### config.mk
export PLATFORM = ihp-sg13g2
export DESIGN_NAME = lcm_seq_flat
export DESIGN_NICKNAME = d
export VERILOG_FILES = /design/src/rtl/lcm_if.sv /design/src/rtl/lcm_seq.sv /design/src/flat_wrapper.sv
export SDC_FILE = /design/constraint.sdc
export NUM_CORES = 1
export LEC_CHECK = 0
export ABC_CLOCK_PERIOD_IN_PS = 6500
export BUFFER_PORTS_ARGS = -buffer_cell sg13g2_buf_4
export CAP_MARGIN = 20
export CORE_ASPECT_RATIO = 1.25
export CORE_MARGIN = 20
export CORE_UTILIZATION = 50
export CTS_BUF_LIST = sg13g2_buf_8
export DETAILED_ROUTE_END_ITERATION = 7
export GPL_ROUTABILITY_DRIVEN = 1
export PLACE_DENSITY = 0.77
export RECOVER_POWER = 50
export SETUP_SLACK_MARGIN = 0.1
export SLEW_MARGIN = 20
export SYNTH_ARGS = -nofsm -noshare
export SYNTH_HDL_FRONTEND = slang
export SYNTH_SLANG_ARGS = --single-unit
### constraint.sdc
create_clock -name clk -period 6.5 [get_ports clk]
set_input_delay 0.325 -clock clk [delete_from_list [all_inputs] [get_ports clk]]
set_output_delay 0.325 -clock clk [all_outputs]
set_load 0.01 [all_outputs]
### src/rtl/lcm_if.sv
// Operand/result bundle for the sequential LCM engine.
interface lcm_if #(parameter int N = 8);
  logic           start;
  logic [N-1:0]   in1;
  logic [N-1:0]   in2;
  logic [2*N-1:0] lcm;
  logic           done;
  logic           busy;

  modport master (output start, in1, in2, input lcm, done, busy);
  modport slave  (input start, in1, in2, output lcm, done, busy);
endinterface

### src/rtl/lcm_seq.sv
// Sequential LCM: Euclid GCD, restoring division in1/g, then shift-and-add q*in2.
module lcm_seq #(
  parameter int N = 8
) (
  input logic  clk,
  input logic  rst,
  lcm_if.slave bus
);
  localparam int CW = $clog2(N + 1);

  typedef enum logic [2:0] {IDLE, GCD, DIV, MUL, FIN} state_t;

  state_t         state, state_nxt;
  logic [N-1:0]   op1, op2, a, b, g, rem, dvd, q, mplier;
  logic [2*N-1:0] mcand, acc;
  logic [CW-1:0]  cnt;

  logic [N:0]     trial;
  logic [N-1:0]   diff, q_nxt;
  logic           qbit, last;
  logic [2*N-1:0] acc_nxt;

  // trial fits in N+1 bits because rem < g; after subtraction the result is < g again
  always_comb begin
    trial   = {rem, dvd[N-1]};
    qbit    = (trial >= {1'b0, g});
    diff    = trial[N-1:0] - g;
    q_nxt   = (q << 1) | {{(N-1){1'b0}}, qbit};
    acc_nxt = mplier[0] ? (acc + mcand) : acc;
    last    = (cnt == CW'(N - 1));
  end

  always_ff @(posedge clk) begin
    if (rst) state <= IDLE;
    else     state <= state_nxt;
  end

  always_comb begin
    state_nxt = state;
    if (bus.start) begin
      state_nxt = (bus.in1 == '0 || bus.in2 == '0) ? FIN : GCD;
    end else begin
      case (state)
        GCD:     if (b == '0) state_nxt = DIV;
        DIV:     if (last)    state_nxt = MUL;
        MUL:     if (last)    state_nxt = IDLE;
        FIN:                  state_nxt = IDLE;
        default:              state_nxt = state;
      endcase
    end
  end

  always_ff @(posedge clk) begin
    if (rst) begin
      op1      <= '0;
      op2      <= '0;
      a        <= '0;
      b        <= '0;
      g        <= '0;
      rem      <= '0;
      dvd      <= '0;
      q        <= '0;
      mplier   <= '0;
      mcand    <= '0;
      acc      <= '0;
      cnt      <= '0;
      bus.lcm  <= '0;
      bus.done <= 1'b0;
      bus.busy <= 1'b0;
    end else if (bus.start) begin
      // a new start aborts whatever is running; lcm keeps the last result
      op1      <= bus.in1;
      op2      <= bus.in2;
      a        <= bus.in1;
      b        <= bus.in2;
      cnt      <= '0;
      bus.done <= 1'b0;
      bus.busy <= 1'b1;
    end else begin
      case (state)
        GCD: begin
          if (b != '0) begin
            a <= b;
            b <= a % b;
          end else begin
            g   <= a;
            rem <= '0;
            dvd <= op1;
            q   <= '0;
            cnt <= '0;
          end
        end
        DIV: begin
          rem <= qbit ? diff : trial[N-1:0];
          dvd <= dvd << 1;
          q   <= q_nxt;
          cnt <= cnt + CW'(1);
          if (last) begin
            mplier <= q_nxt;
            mcand  <= {{N{1'b0}}, op2};
            acc    <= '0;
            cnt    <= '0;
          end
        end
        MUL: begin
          acc    <= acc_nxt;
          mcand  <= mcand << 1;
          mplier <= mplier >> 1;
          cnt    <= cnt + CW'(1);
          if (last) begin
            bus.lcm  <= acc_nxt;
            bus.done <= 1'b1;
            bus.busy <= 1'b0;
          end
        end
        FIN: begin
          bus.lcm  <= '0;
          bus.done <= 1'b1;
          bus.busy <= 1'b0;
        end
        default: ;
      endcase
    end
  end
endmodule

### src/flat_wrapper.sv
// flat-port wrapper written by rule: the top's interface ports become plain ports
module lcm_seq_flat 
#(
  parameter int N = 8
)
  (clk, rst, bus_start, bus_in1, bus_in2, bus_lcm, bus_done, bus_busy);
  lcm_if #(.N(N)) bus_i ();
  input logic clk;
  input logic rst;
  input wire logic [$bits(bus_i.start)-1:0] bus_start;
  input wire logic [$bits(bus_i.in1)-1:0] bus_in1;
  input wire logic [$bits(bus_i.in2)-1:0] bus_in2;
  output wire logic [$bits(bus_i.lcm)-1:0] bus_lcm;
  output wire logic [$bits(bus_i.done)-1:0] bus_done;
  output wire logic [$bits(bus_i.busy)-1:0] bus_busy;
  assign bus_i.start = bus_start;
  assign bus_i.in1 = bus_in1;
  assign bus_i.in2 = bus_in2;
  assign bus_lcm = bus_i.lcm;
  assign bus_done = bus_i.done;
  assign bus_busy = bus_i.busy;
  lcm_seq #(.N(N)) u_core (.clk(clk), .rst(rst), .bus(bus_i));
endmodule
; ---- Yosys cells after proc, flatten, opt, wreduce, memory -nomap -nowiden
; Index checks and enable logic that the tools add are counted.
[classes]
n_addsub = 3
div = 1
n_lt_le_gt_ge = 1
n_eq_ne = 11
muxes = 35
bitwise_logic = 3
reduce_logical = 23
[op_table]
columns = op, count
row1 = one-hot mux 16 bit (2 select lines), 3
row2 = 2-to-1 mux 8 bit, 10
row3 = 2-to-1 mux 16 bit, 4
row4 = one-hot mux 8 bit (2 select lines), 3
row5 = logical NOT 8 bit, 3
row6 = adder 16 bit, 1
row7 = 2-to-1 mux 3 bit, 5
row8 = one-hot mux 7 bit (2 select lines), 1
row9 = one-hot mux 3 bit (4 select lines), 1
row10 = one-hot mux 4 bit (3 select lines), 1
row11 = AND reduction 3 bit, 4
row12 = nonzero test 2 bit, 5
row13 = greater-or-equal comparator 9 x 8 -> 1 bit, 1
row14 = != test 3 x 2 -> 1 bit (second input constant), 3
row15 = remainder unit 8 x 8 -> 8 bit, 1
row16 = 2-to-1 mux 4 bit, 2
row17 = OR 8 x 1 -> 8 bit, 1
row18 = AND reduction 2 bit, 4
row19 = nonzero test 8 bit, 1
row20 = subtractor 8 bit, 1
row21 = == test 3 x 2 -> 1 bit (second input constant), 2
row22 = nonzero test 3 bit, 2
row23 = nonzero test 5 bit, 1
row24 = adder 4 x 1 -> 4 bit (second input constant), 1
row25 = other kinds (11), 16
[word_totals]
ff_bits = 128
in_bits = 19
output_inout_bits = 18
wordCells = 93

; ---- Logic depth before layout (Yosys ltp)
; Gate-level depths: netlist of the first run.
[logic_depth]
word_depth = 4
ltp_mapped = 35
depth_no_buf = 27

; ---- Worst setup path after synthesis of the first run
; No wires, ideal clock.
[synth_path]
path_kind = register to register
start = register u_core.b[4]
end = register u_core.b[1]
setup_time_ns = 0.124
t_arrival_ns = 4.884
required_time_ns = 6.376
setup_slack_ns = 1.492
path_stages_with_launch = 33
path_buffers = 5
synth_period_minus_slack_ns = 5.008
path_cell_list = dfrbpq_1 buf_8 nor4_2 nand2_2 a21oi_2 nand3_1 xnor2_1 mux2_1 a221oi_1 a21oi_2 nor4_2 or4_1 and4_1 buf_4 mux2_1 nor4_2 o21ai_1 buf_4 o21ai_1 nand3_1 a221oi_1 or3_1 buf_2 nand3_1 xor2_1 and2_1 nand4_1 a221oi_1 or3_1 buf_4 a22oi_1 and4_1 or4_1
[synth_between]
elab_chain_len = 4
elab_cells_between_ends = 7
cone_classes = 1 x div / 3 x mux / 3 x reduce/logical
[synth_rtl]
columns = item, line
row1 = from (decl), lcm_seq.sv:14  ; logic [N-1:0] op1, op2, a, b, g, rem, dvd, q, mplier;
row2 = from (signal assigned), lcm_seq.sv:75  ; b <= bus.in2;
row3 = from (signal assigned), lcm_seq.sv:84  ; b <= a % b;
row4 = remainder unit 8 x 8 -> 8 bit, lcm_seq.sv:84
row5 = 2-to-1 mux 8 bit, lcm_seq.sv:82  ; if (b != '0) begin
row6 = 2-to-1 mux 8 bit, lcm_seq.sv:80  ; case (state)
row7 = 2-to-1 mux 8 bit, lcm_seq.sv:70  ; end else if (bus.start) begin
; Several ways; a longest one is shown, not always the timed one. The select of a mux whose other input is x is not followed.
; A chain may end at the register's enable or synchronous reset.

; ---- Final worst setup path of the first run
[layout_path]
start = register u_core.b[1]
end = register u_core.b[4]
; The elaborated chain is that of the path after synthesis.

==> metrics.cfg, run 1 <==
[outcome]
status = finished with violations
violations = max-fanout violations

[critical_path]
timing.critical_path.arrival_ns = 5.99
path_max_fanout = 8
worst_ep_required_time_ns = 6.67
cp_slowest_cell = sg13g2_nand3_1
critical_path_class = flip-flop to flip-flop
reg2reg_setup_slack_ns = 0.69
crit_path_frequent_cell = sg13g2_o21ai_1
worst_setup_path_end_kind = flip-flop
cp.buffers_inverters = 2
r2r-start = u_core.b[1]
reg2reg_to = u_core.b[4]
cp-start-kind = flip-flop
timing.critical_path.slowest_cell_delay_ns = 0.33
worstRegToRegCells = 29
crit_family = compound AO/OA/AOI/OAI gates

[detailed_routing]
drtPass1Iterations = 4
wl_um = 35400
route.vias.total = 9314
routed_via_density = 6.24
antenna_left = 0
wl_cell_um = 23.7
drt-initial-drc-count = 555
drc_violation_count_after_routing = 0

[global_route]
grt_util_all_layers_pct = 9.43
maximum_number_of_pins_on_one_net_before_global_route_repair = 17
grt_remaining_overflow = 0
first_pass_grt_wire_length_um = 56800
grt_pass1_vias = 9010
grt_antenna_before_repair = 0

[floorplanning]
n_tap_cell = 0
die_y_um = 247
fp.coreArea_sq_um = 33700
rows = 54
fp.dieW_um = 206
die-area_sq_um = 50800
design.portCount = 37
initial_utilization_pct = 50.9

[clock_network]
cts_root_buf = sg13g2_buf_8
hold_buffers = 0
clock_tree.buffer_depth = 3
clk_latency_ns = 0.30
clkSinkCount = 128
clk_pin_slew_ns = 0.02
postCtsResizedCells = 0
tritoncts_clock_tree = done
postCtsSetupBuffers = 0
cts_inserted_buffers = 49
h-tree-depth = 5

[synthesis]
synth_most_common_cell = sg13g2_nand2_1
mappedNetlistArea_sq_um = 17100
synthTopCellsByArea = sg13g2_dfrbpq_1 (37%), sg13g2_nand2_1 (6.7%), sg13g2_nor2_1 (6.6%)
count_of_cell_types_in_the_netlist = 35
synth-warning-count = 1
seq_area_frac_synth_pct = 36.6
yosys_top_cell_area_share_pct = 36.6
synth_flop_cell = sg13g2_dfrbpq_1
synth_commonest_cells = sg13g2_nand2_1 (158), sg13g2_nor2_1 (155), sg13g2_dfrbpq_1 (128)
mean_instance_size_in_the_synthesized_netlist_sq_um = 13.4
flip_flop_and_latch_count_after_synthesis = 128
syn-instance-count = 1282
yosysTopAreaCell = sg13g2_dfrbpq_1

[power]
p_seq_share_pct = 41.4
clock_power_share_pct = 30.4
power_switching_mw = 0.752
cell_internal_pwr_mw = 1.93
power.ir.vdd_worst_mv = 2.98
pnr_total_power_mw = 2.69
power_density_nw_per_um2 = 137
combPwrFrac_pct = 28.3
swShare_pct = 28.0
leakagePower_nw = 961

[sta]
drv_fanout = 1
grt_setup_unrepaired = no
max-slew-margin-rel_pct = 81.6
timing.final.max_slew_violations = 0
fin_skew_ns = 0.00630
tns_ns = 0
report.final.hold_viol_count = 0
fmax_mhz = 172
post-route-period-util_pct = 89.5
timing.final.setup_violations = 0
period_needed_ns = 5.81
max_slew.worst_pin.slew_ns = 0.461

[placed_design]
finalWeightedCongestion = 0.502
numPortBuffers = 36
hpwl_um = 27800

[cells_and_area]
antenna-diode-count = 0
n_fill_cell = 1922
design.final.nets = 1513
drive_above_1_share_pct = 5.09
flow.area_growth_from_synthesis_pct = 14.4

[hold_path]
holdCritPathClass = primary input to flip-flop
min_path_cells = 3
timing.hold.worst.start = bus_in2[1]
min_delay_worst_endpoint = u_core.op2[1]

[run]
timing.max_cap.violations = 0

-- cell families (layout without fill, tap and decap cells) --
logic type	Yosys count	count (layout)	synth area share, %
compound gates	298	298	17.8
flops	128	128	36.6
simple gates	608	608	30.5
xor+xnor	76	76	6.44
buf+inv	148	231	6.13
mux	23	23	2.43
other cells	1	128	0.0423
-- registers in the layout, indices dropped and copies added, names as in the netlist, 3 cells and up --
signal / count
u_core.g: 8
u_core.bus.lcm: 16
u_core.op1: 8
u_core.cnt: 4
u_core.a: 8
u_core.q: 7
u_core.b: 8
u_core.state: 3
u_core.mplier: 8
u_core.acc: 16
u_core.rem: 8
u_core.dvd: 8
u_core.mcand: 16
u_core.op2: 8
-- how the worst max path moves through the flow --
| stage | end | depth (start not counted) | slack [ns] | start |
|---|---|---|---|---|
| after floorplan | u_core.b[1] | 32 | 1.49 | u_core.b[4] |
| after global placement | u_core.b[1] | 28 | 1.11 | u_core.b[1] |
| after detailed placement | u_core.b[1] | 28 | 0.84 | u_core.b[1] |
| after CTS | u_core.b[4] | 29 | 0.81 | u_core.b[1] |
| after global routing | u_core.b[4] | 29 | 0.26 | u_core.b[7] |
| final | u_core.b[4] | 29 | 0.69 | u_core.b[1] |
-- power groups by stage --
stage	Sequential (mW)	Combinational (mW)	Clock [mW]
floorplan	1.11	0.616	0
finish	1.11	0.760	0.816
global placement	1.12	0.722	0
global route	1.11	0.834	0.863
detailed placement	1.12	0.739	0
CTS	1.11	0.743	0.823
-- area by class of cell --
cell class,instances,area (sq um),area share [%]
repair buffers,137,1200,6.11
flip-flops and latches,128,6270,32.0
multi-input cells,1005,9800,50.0
clock buffers,49,1160,5.90
tie cells,128,929,4.74
inverters,45,247,1.26
-- layer usage --
metal | share of wire (%) | wire (um) | up-vias | track usage (%)
Metal5 | 0.028 | 10 | - | 0
Metal4 | 7.5 | 2650 | 2 | 0.480
Metal2 | 55 | 19300 | 4201 | 26.1
Metal1 | - | - | 4796 | -
Metal3 | 38 | 13400 | 315 | 12.7
-- layout by cell type (no fill, tap or decap), types with 43 or more instances in the layout --
| cell | netlist | layout |
|---|---|---|
| sg13g2_nand2_1 | 158 | 158 |
| sg13g2_nor2_1 | 155 | 155 |
| sg13g2_dfrbpq_1 | 128 | 128 |
| sg13g2_tiehi | 1 | 128 |
| sg13g2_buf_1 | 92 | 109 |
| sg13g2_a21oi_1 | 104 | 104 |
| sg13g2_o21ai_1 | 89 | 89 |
| sg13g2_nor3_1 | 53 | 53 |
| sg13g2_xnor2_1 | 50 | 50 |
| sg13g2_nand3_1 | 49 | 49 |
| sg13g2_buf_8 | 1 | 49 |
| sg13g2_inv_1 | 44 | 44 |
| sg13g2_a22oi_1 | 43 | 43 |
-- metrics by stage --
stage                     hold WS [ns]  cell area (sq um)  cells  setup WS [ns]  util (%)
after floorplan                  0.272              18100   1409           1.49         -
after global placement           0.274              18500   1443           1.11      54.9
after detailed placement         0.278              18500   1443          0.840      54.9
after CTS                        0.145              19700   1492          0.811      58.4
after global routing             0.195              19600   1492          0.255      58.2
final                            0.224              19600   1492          0.686      58.2
-- worst register-to-register path, delay by kind of cell, from the launching register on --
family / cells / stage delay, ns
mux: 2 / 0.48
compound gates: 13 / 2.36
simple gates: 12 / 2.23
buf+inv: 2 / 0.35
flops: 1 / 0.27
Note: power is estimated with default switching activity, not from simulation.
==> run 2: changes to the inputs <==
--- a/config.mk
+++ b/config.mk
@@ -8,13 +8,12 @@
 export ABC_CLOCK_PERIOD_IN_PS = 6500
 export BUFFER_PORTS_ARGS = -buffer_cell sg13g2_buf_4
 export CAP_MARGIN = 20
-export CORE_ASPECT_RATIO = 1.25
-export CORE_MARGIN = 20
-export CORE_UTILIZATION = 50
+export CORE_MARGIN = 35
+export CORE_UTILIZATION = 55
 export CTS_BUF_LIST = sg13g2_buf_8
 export DETAILED_ROUTE_END_ITERATION = 7
 export GPL_ROUTABILITY_DRIVEN = 1
-export PLACE_DENSITY = 0.77
+export PLACE_DENSITY = 0.82
 export RECOVER_POWER = 50
 export SETUP_SLACK_MARGIN = 0.1
 export SLEW_MARGIN = 20
==> metrics.cfg, run 2 (synthesis results as in run 1) <==
[detailed_routing]
antenna_left = 0  ; unchanged
wl_um = 35400  ; about the same
drtPass1Iterations = 4  ; unchanged
dr_wl_metal3_um = 13900  ; +3.3%
drt-initial-drc-count = 633  ; +14%
detailed_routing_wirelength_on_metal2_um = 19300  ; -0.29%
wl_metal4_um = 2280  ; -14%
drc_violation_count_after_routing = 0  ; unchanged
routed_via_density = 6.38  ; +2.1%
route.vias.total = 9501  ; +2.0%
wl_cell_um = 23.8  ; +0.16%
top_layer_used = Metal4

[placed_design]
place_worst_setup_slack_ns = 0.881  ; +0.0408 ns
placed_cell_area_sq_um = 18500  ; about the same
hpwl_um = 27400  ; -1.3%
numPortBuffers = 36  ; unchanged
finalWeightedCongestion = 0.507  ; +1.0%
placedCellCount = 1441  ; -0.14%

[cells_and_area]
n_fill_cell = 1528  ; -20%
antenna-diode-count = 0  ; unchanged
mostFrequentLayoutCell = sg13g2_nand2_1
layout.cell_area.non_filler_sq_um = 19500  ; -0.52%
flow.area_growth_from_synthesis_pct = 13.8
drive_above_1_share_pct = 5.17  ; +0.074 points
final_core_utilization_pct = 65.1  ; +6.9 points
layout_top_registers = u_core.acc x16, u_core.bus.lcm x16, u_core.mcand x16
design.final.nets = 1511  ; -0.13%
post_layout_nonfiller_instances = 1490  ; -0.13%
layout_common_cells = sg13g2_nand2_1 (158), sg13g2_nor2_1 (155), sg13g2_dfrbpq_1 (128), sg13g2_tiehi (128), sg13g2_buf_1 (119)

[critical_path]
timing.critical_path.arrival_ns = 5.99  ; about the same
critical_path_class = flip-flop to flip-flop
worst_ep_required_time_ns = 6.68  ; about the same
timing.critical_path.slowest_cell_delay_ns = 0.33  ; about the same
cp-start-kind = flip-flop
worst_setup_path_end_kind = flip-flop
cp_slowest_cell = sg13g2_nand3_1
path_max_fanout = 7  ; -1

[power]
power_density_nw_per_um2 = 137  ; about the same
power.ir.vdd_worst_mv = 2.53  ; -15%
leakagePower_nw = 748  ; -22%
power_switching_mw = 0.737  ; -2.0%
cell_internal_pwr_mw = 1.93  ; about the same
swShare_pct = 27.6  ; -0.40 points
p_seq_share_pct = 41.5  ; about the same
clock_power_share_pct = 30.4  ; about the same
combPwrFrac_pct = 28.1  ; -0.2 points
pnr_total_power_mw = 2.67  ; -0.58%

[floorplanning]
fp.dieW_um = 247  ; +20%
design.portCount = 37  ; unchanged
die-area_sq_um = 60800  ; +20%
rows = 45  ; -17%
die_y_um = 247  ; -0.19%
fp.coreArea_sq_um = 30000  ; -11%
initial_utilization_pct = 57.2  ; +6.3 points
n_tap_cell = 0  ; unchanged

[sta]
max-slew-margin-rel_pct = 85.3  ; +3.7 points
grt_setup_unrepaired = no
report.final.hold_viol_count = 0  ; unchanged
post-route-period-util_pct = 89.4  ; about the same
drv_fanout = 1  ; unchanged
worst_hold_slack_ns = 0.229  ; +0.00534 ns
timing.final.setup_violations = 0  ; unchanged
fin_skew_ns = 0.0101  ; +0.00376 ns
fmax_mhz = 172  ; about the same
max_slew.worst_pin.slew_ns = 0.368  ; -0.0924 ns
period_needed_ns = 5.81  ; -0.00216 ns
layout_setup_ws_ns = 0.688  ; +0.00216 ns
tns_ns = 0  ; unchanged
timing.final.max_slew_violations = 0  ; unchanged

[clock_network]
postCtsSetupBuffers = 0  ; unchanged
clk_latency_ns = 0.30  ; about the same
h-tree-depth = 5  ; unchanged
clock_tree.buffer_depth = 3  ; unchanged
clkSinkCount = 128  ; unchanged
clk_pin_slew_ns = 0.02  ; about the same
tritoncts_clock_tree = done
hold_buffers = 0  ; unchanged
cts_inserted_buffers = 49  ; unchanged
postCtsResizedCells = 0  ; unchanged
cts_root_buf = sg13g2_buf_8

[global_route]
grt_antenna_before_repair = 0  ; unchanged
maximum_number_of_pins_on_one_net_before_global_route_repair = 17  ; unchanged
grt_remaining_overflow = 0  ; unchanged
grt_util_all_layers_pct = 7.61  ; -1.8 points
first_pass_grt_wire_length_um = 57100  ; +0.51%
grt_pass1_vias = 9060  ; +0.55%

[outcome]
status = finished with violations
violations = max-fanout violations

[hold_path]
holdCritPathClass = primary input to flip-flop

[run]
timing.max_cap.violations = 0  ; unchanged

==> run 2: path summary, 6_finish.rpt <==
kind              slack [ns]  depth (start not counted)                from                 end
hold / removal          0.23                          3          bus_in2[1]       u_core.op2[1]
setup / recovery        0.69                         28         u_core.a[6]         u_core.b[1]
hold reg to reg         0.28                          2  u_core.bus.lcm[10]  u_core.bus.lcm[10]
setup reg to reg        0.69                         28         u_core.a[6]         u_core.b[1]
==> run 2: worst max-delay path: cells and delay by family (launching register included) <==
kind | cells | cell delay [ns]
AOI/OAI and AO/OA | 11 | 2.19
buffers and inverters | 2 | 0.30
DFF | 1 | 0.24
muxes | 2 | 0.48
and+or+nand+nor | 13 | 2.48
==> run 2: power by group through the flow <==
stage               combinational (mW)  clock (mW)  sequential (mW)
CTS                              0.739       0.817             1.11
detailed placement               0.735           0             1.12
finish                           0.750       0.813             1.11
global route                     0.827       0.853             1.11
floorplan                        0.616           0             1.11
global placement                 0.722           0             1.12
==> run 2: layout make-up <==
cell class	count	area [sq um]	share of cell area (%)
multi-input combinational	1005	9800	50.3
clock buffer	49	1160	5.93
timing repair buffer	135	1100	5.62
inverter	45	247	1.27
sequential	128	6270	32.2
tie	128	929	4.76
==> run 2: routing by layer <==
metal / track usage (%) / vias to the layer above
Metal1: - / 4801
Metal2: 20.4 / 4307
Metal3: 10.8 / 393
Metal4: 0.230 / 0
Metal5: 0 / -
==> run 3: changes to the inputs <==
--- a/config.mk
+++ b/config.mk
@@ -10,7 +10,7 @@
 export CAP_MARGIN = 20
 export CORE_MARGIN = 35
 export CORE_UTILIZATION = 55
-export CTS_BUF_LIST = sg13g2_buf_8
+export CTS_BUF_LIST = sg13g2_buf_4
 export DETAILED_ROUTE_END_ITERATION = 7
 export GPL_ROUTABILITY_DRIVEN = 1
 export PLACE_DENSITY = 0.82
==> metrics.cfg, run 3 (synthesis results as in run 1) <==
[power]
cell_internal_pwr_mw = 1.65  ; -14%
combPwrFrac_pct = 32.0  ; +3.9 points
power_switching_mw = 0.685  ; -7.1%
power_density_nw_per_um2 = 123  ; -10%
clock_power_share_pct = 20.8  ; -9.6 points
pnr_total_power_mw = 2.34  ; -12%
power.ir.vdd_worst_mv = 1.65  ; -35%
leakagePower_nw = 753  ; +0.69%
swShare_pct = 29.3  ; +1.7 points
p_seq_share_pct = 47.3  ; +5.8 points

[critical_path]
worstRegToRegCells = 28  ; unchanged
cp.buffers_inverters = 2  ; unchanged
worst_ep_required_time_ns = 6.77  ; +0.09 ns
worstSetupEndpoint = u_core.b[1]
r2r-start = u_core.a[6]
path_max_fanout = 7  ; unchanged
timing.critical_path.slowest_cell_delay_ns = 0.33  ; about the same
reg2reg_setup_slack_ns = 0.68  ; about the same
reg2reg_to = u_core.b[1]
worst_setup_path_end_kind = flip-flop
timing.critical_path.arrival_ns = 6.09  ; +0.10 ns
cp_slowest_cell = sg13g2_nand3_1
cp-start-kind = flip-flop
crit_start = u_core.a[6]
critical_path_class = flip-flop to flip-flop
crit_family = simple AND/OR/NAND/NOR gates
crit_cells = 28  ; unchanged

[run]
timing.max_cap.violations = 0  ; unchanged

[sta]
period_needed_ns = 5.82  ; +0.0108 ns
fmax_mhz = 172  ; -0.18%
timing.final.setup_violations = 0  ; unchanged
layout_setup_ws_ns = 0.677  ; -0.0108 ns
fin_skew_ns = 0.0109  ; +0.000884 ns
grt_setup_unrepaired = no
tns_ns = 0  ; unchanged
drv_fanout = 1  ; unchanged
report.final.hold_viol_count = 0  ; unchanged
timing.final.max_slew_violations = 0  ; unchanged
post-route-period-util_pct = 89.6  ; +0.17 points
max-slew-margin-rel_pct = 84.9  ; -0.42 points
max_slew.worst_pin.slew_ns = 0.379  ; +0.0106 ns

[detailed_routing]
drc_violation_count_after_routing = 0  ; unchanged
wl_um = 34800  ; -1.7%
drtPass1Iterations = 5  ; +1
routed_via_density = 6.37  ; about the same
dr_wl_metal3_um = 13800  ; -0.37%
route.vias.total = 9496  ; -0.053%
wl_cell_um = 23.4  ; -1.7%
drt-initial-drc-count = 564  ; -11%
antenna_left = 0  ; unchanged
wl_metal4_um = 2440  ; +6.7%
detailed_routing_wirelength_on_metal2_um = 18500  ; -3.8%

[clock_network]
postCtsSetupBuffers = 0  ; unchanged
clock_tree.buffer_depth = 3  ; unchanged
clk_pin_slew_ns = 0.04  ; +0.02 ns
clk_latency_ns = 0.38  ; +0.08 ns
postCtsResizedCells = 0  ; unchanged
cts_root_buf = sg13g2_buf_4
hold_buffers = 0  ; unchanged
tritoncts_clock_tree = done
h-tree-depth = 5  ; unchanged
cts_inserted_buffers = 49  ; unchanged
clkSinkCount = 128  ; unchanged

[floorplanning]
fp.coreArea_sq_um = 30000  ; unchanged
fp.dieW_um = 247  ; unchanged
die_y_um = 247  ; unchanged
n_tap_cell = 0  ; unchanged
die-area_sq_um = 60800  ; unchanged
initial_utilization_pct = 57.2  ; unchanged
design.portCount = 37  ; unchanged
rows = 45  ; unchanged

[cells_and_area]
post_layout_nonfiller_instances = 1490  ; unchanged
mostFrequentLayoutCell = sg13g2_nand2_1
drive_above_1_share_pct = 5.17  ; unchanged
layout_top_registers = u_core.acc x16, u_core.bus.lcm x16, u_core.mcand x16
design.final.nets = 1511  ; unchanged
antenna-diode-count = 0  ; unchanged
layout_common_cells = sg13g2_nand2_1 (158), sg13g2_nor2_1 (155), sg13g2_dfrbpq_1 (128), sg13g2_tiehi (128), sg13g2_buf_1 (119)
flow.area_growth_from_synthesis_pct = 11.2

[hold_path]
holdCritPathClass = primary input to flip-flop

[global_route]
first_pass_grt_wire_length_um = 56100  ; -1.7%
grt_util_all_layers_pct = 7.45  ; -0.15 points
grt_antenna_before_repair = 0  ; unchanged
grt_remaining_overflow = 0  ; unchanged
grt_pass1_vias = 8981  ; -0.87%
maximum_number_of_pins_on_one_net_before_global_route_repair = 17  ; unchanged

[placed_design]
finalWeightedCongestion = 0.507  ; unchanged
hpwl_um = 27400  ; unchanged
place_worst_setup_slack_ns = 0.881  ; unchanged
numPortBuffers = 36  ; unchanged
placedCellCount = 1441  ; unchanged

[outcome]
violations = max-fanout violations
status = finished with violations

[run 3: cell types whose count changed in the layout (fill, tap and decap cells not counted)]
cell	previous run	this run
sg13g2_buf_4	16	65
sg13g2_buf_8	49	0
[run 3: worst min-delay path by stage]
stage / depth (start not counted) / startpoint / endpoint
3_3_place_gp: 2 / u_core.bus.lcm[14] / u_core.bus.lcm[14]
4_1_cts: 3 / bus_in2[1] / u_core.op2[1]
2_1_floorplan: 2 / u_core.rem[7] / u_core.rem[7]
6_report: 3 / bus_in2[1] / u_core.op2[1]
3_5_place_dp: 2 / u_core.bus.lcm[13] / u_core.bus.lcm[13]
5_1_grt: 3 / bus_in2[1] / u_core.op2[1]
[run 3: power groups by stage]
stage | registers [mW] | logic, mW | clock network [mW]
2_1_floorplan | 1.11 | 0.616 | 0
3_5_place_dp | 1.12 | 0.735 | 0
5_1_grt | 1.11 | 0.826 | 0.526
3_3_place_gp | 1.12 | 0.722 | 0
6_report | 1.11 | 0.748 | 0.486
4_1_cts | 1.11 | 0.738 | 0.489
[run 3: per-stage QoR]
step | utilization, % | hold WS, ns | instance area [sq um]
3_3_place_gp | 61.7 | 0.275 | 18500
5_1_grt | 63.6 | 0.113 | 19100
6_report | 63.6 | 0.141 | 19100
3_5_place_dp | 61.7 | 0.278 | 18500
4_1_cts | 64.1 | 0.129 | 19200
2_1_floorplan | - | 0.272 | 18100
[run 3: cell type report]
class	instances	area, sq um
fill	1590	10900
timing repair buffer	135	1100
clock buffer	49	711
tie	128	929
sequential	128	6270
inverter	45	247
multi-input combinational	1005	9800
[run 3: routing by layer]
metal   vias up  global-route usage [%]  share of wire [%]
Metal1     4790                       -                  -
Metal3      425                    10.7                 40
Metal4        6                   0.328                7.0
Metal5        -                       0               0.11
Metal2     4275                    19.7                 53
[run 3: worst reg2reg max path: cells and delay by family, from the launching register on]
family | cells | stage delay [ns]
simple gates | 13 | 2.47
compound gates | 11 | 2.20
mux | 2 | 0.48
buf+inv | 2 | 0.31
flops | 1 | 0.25
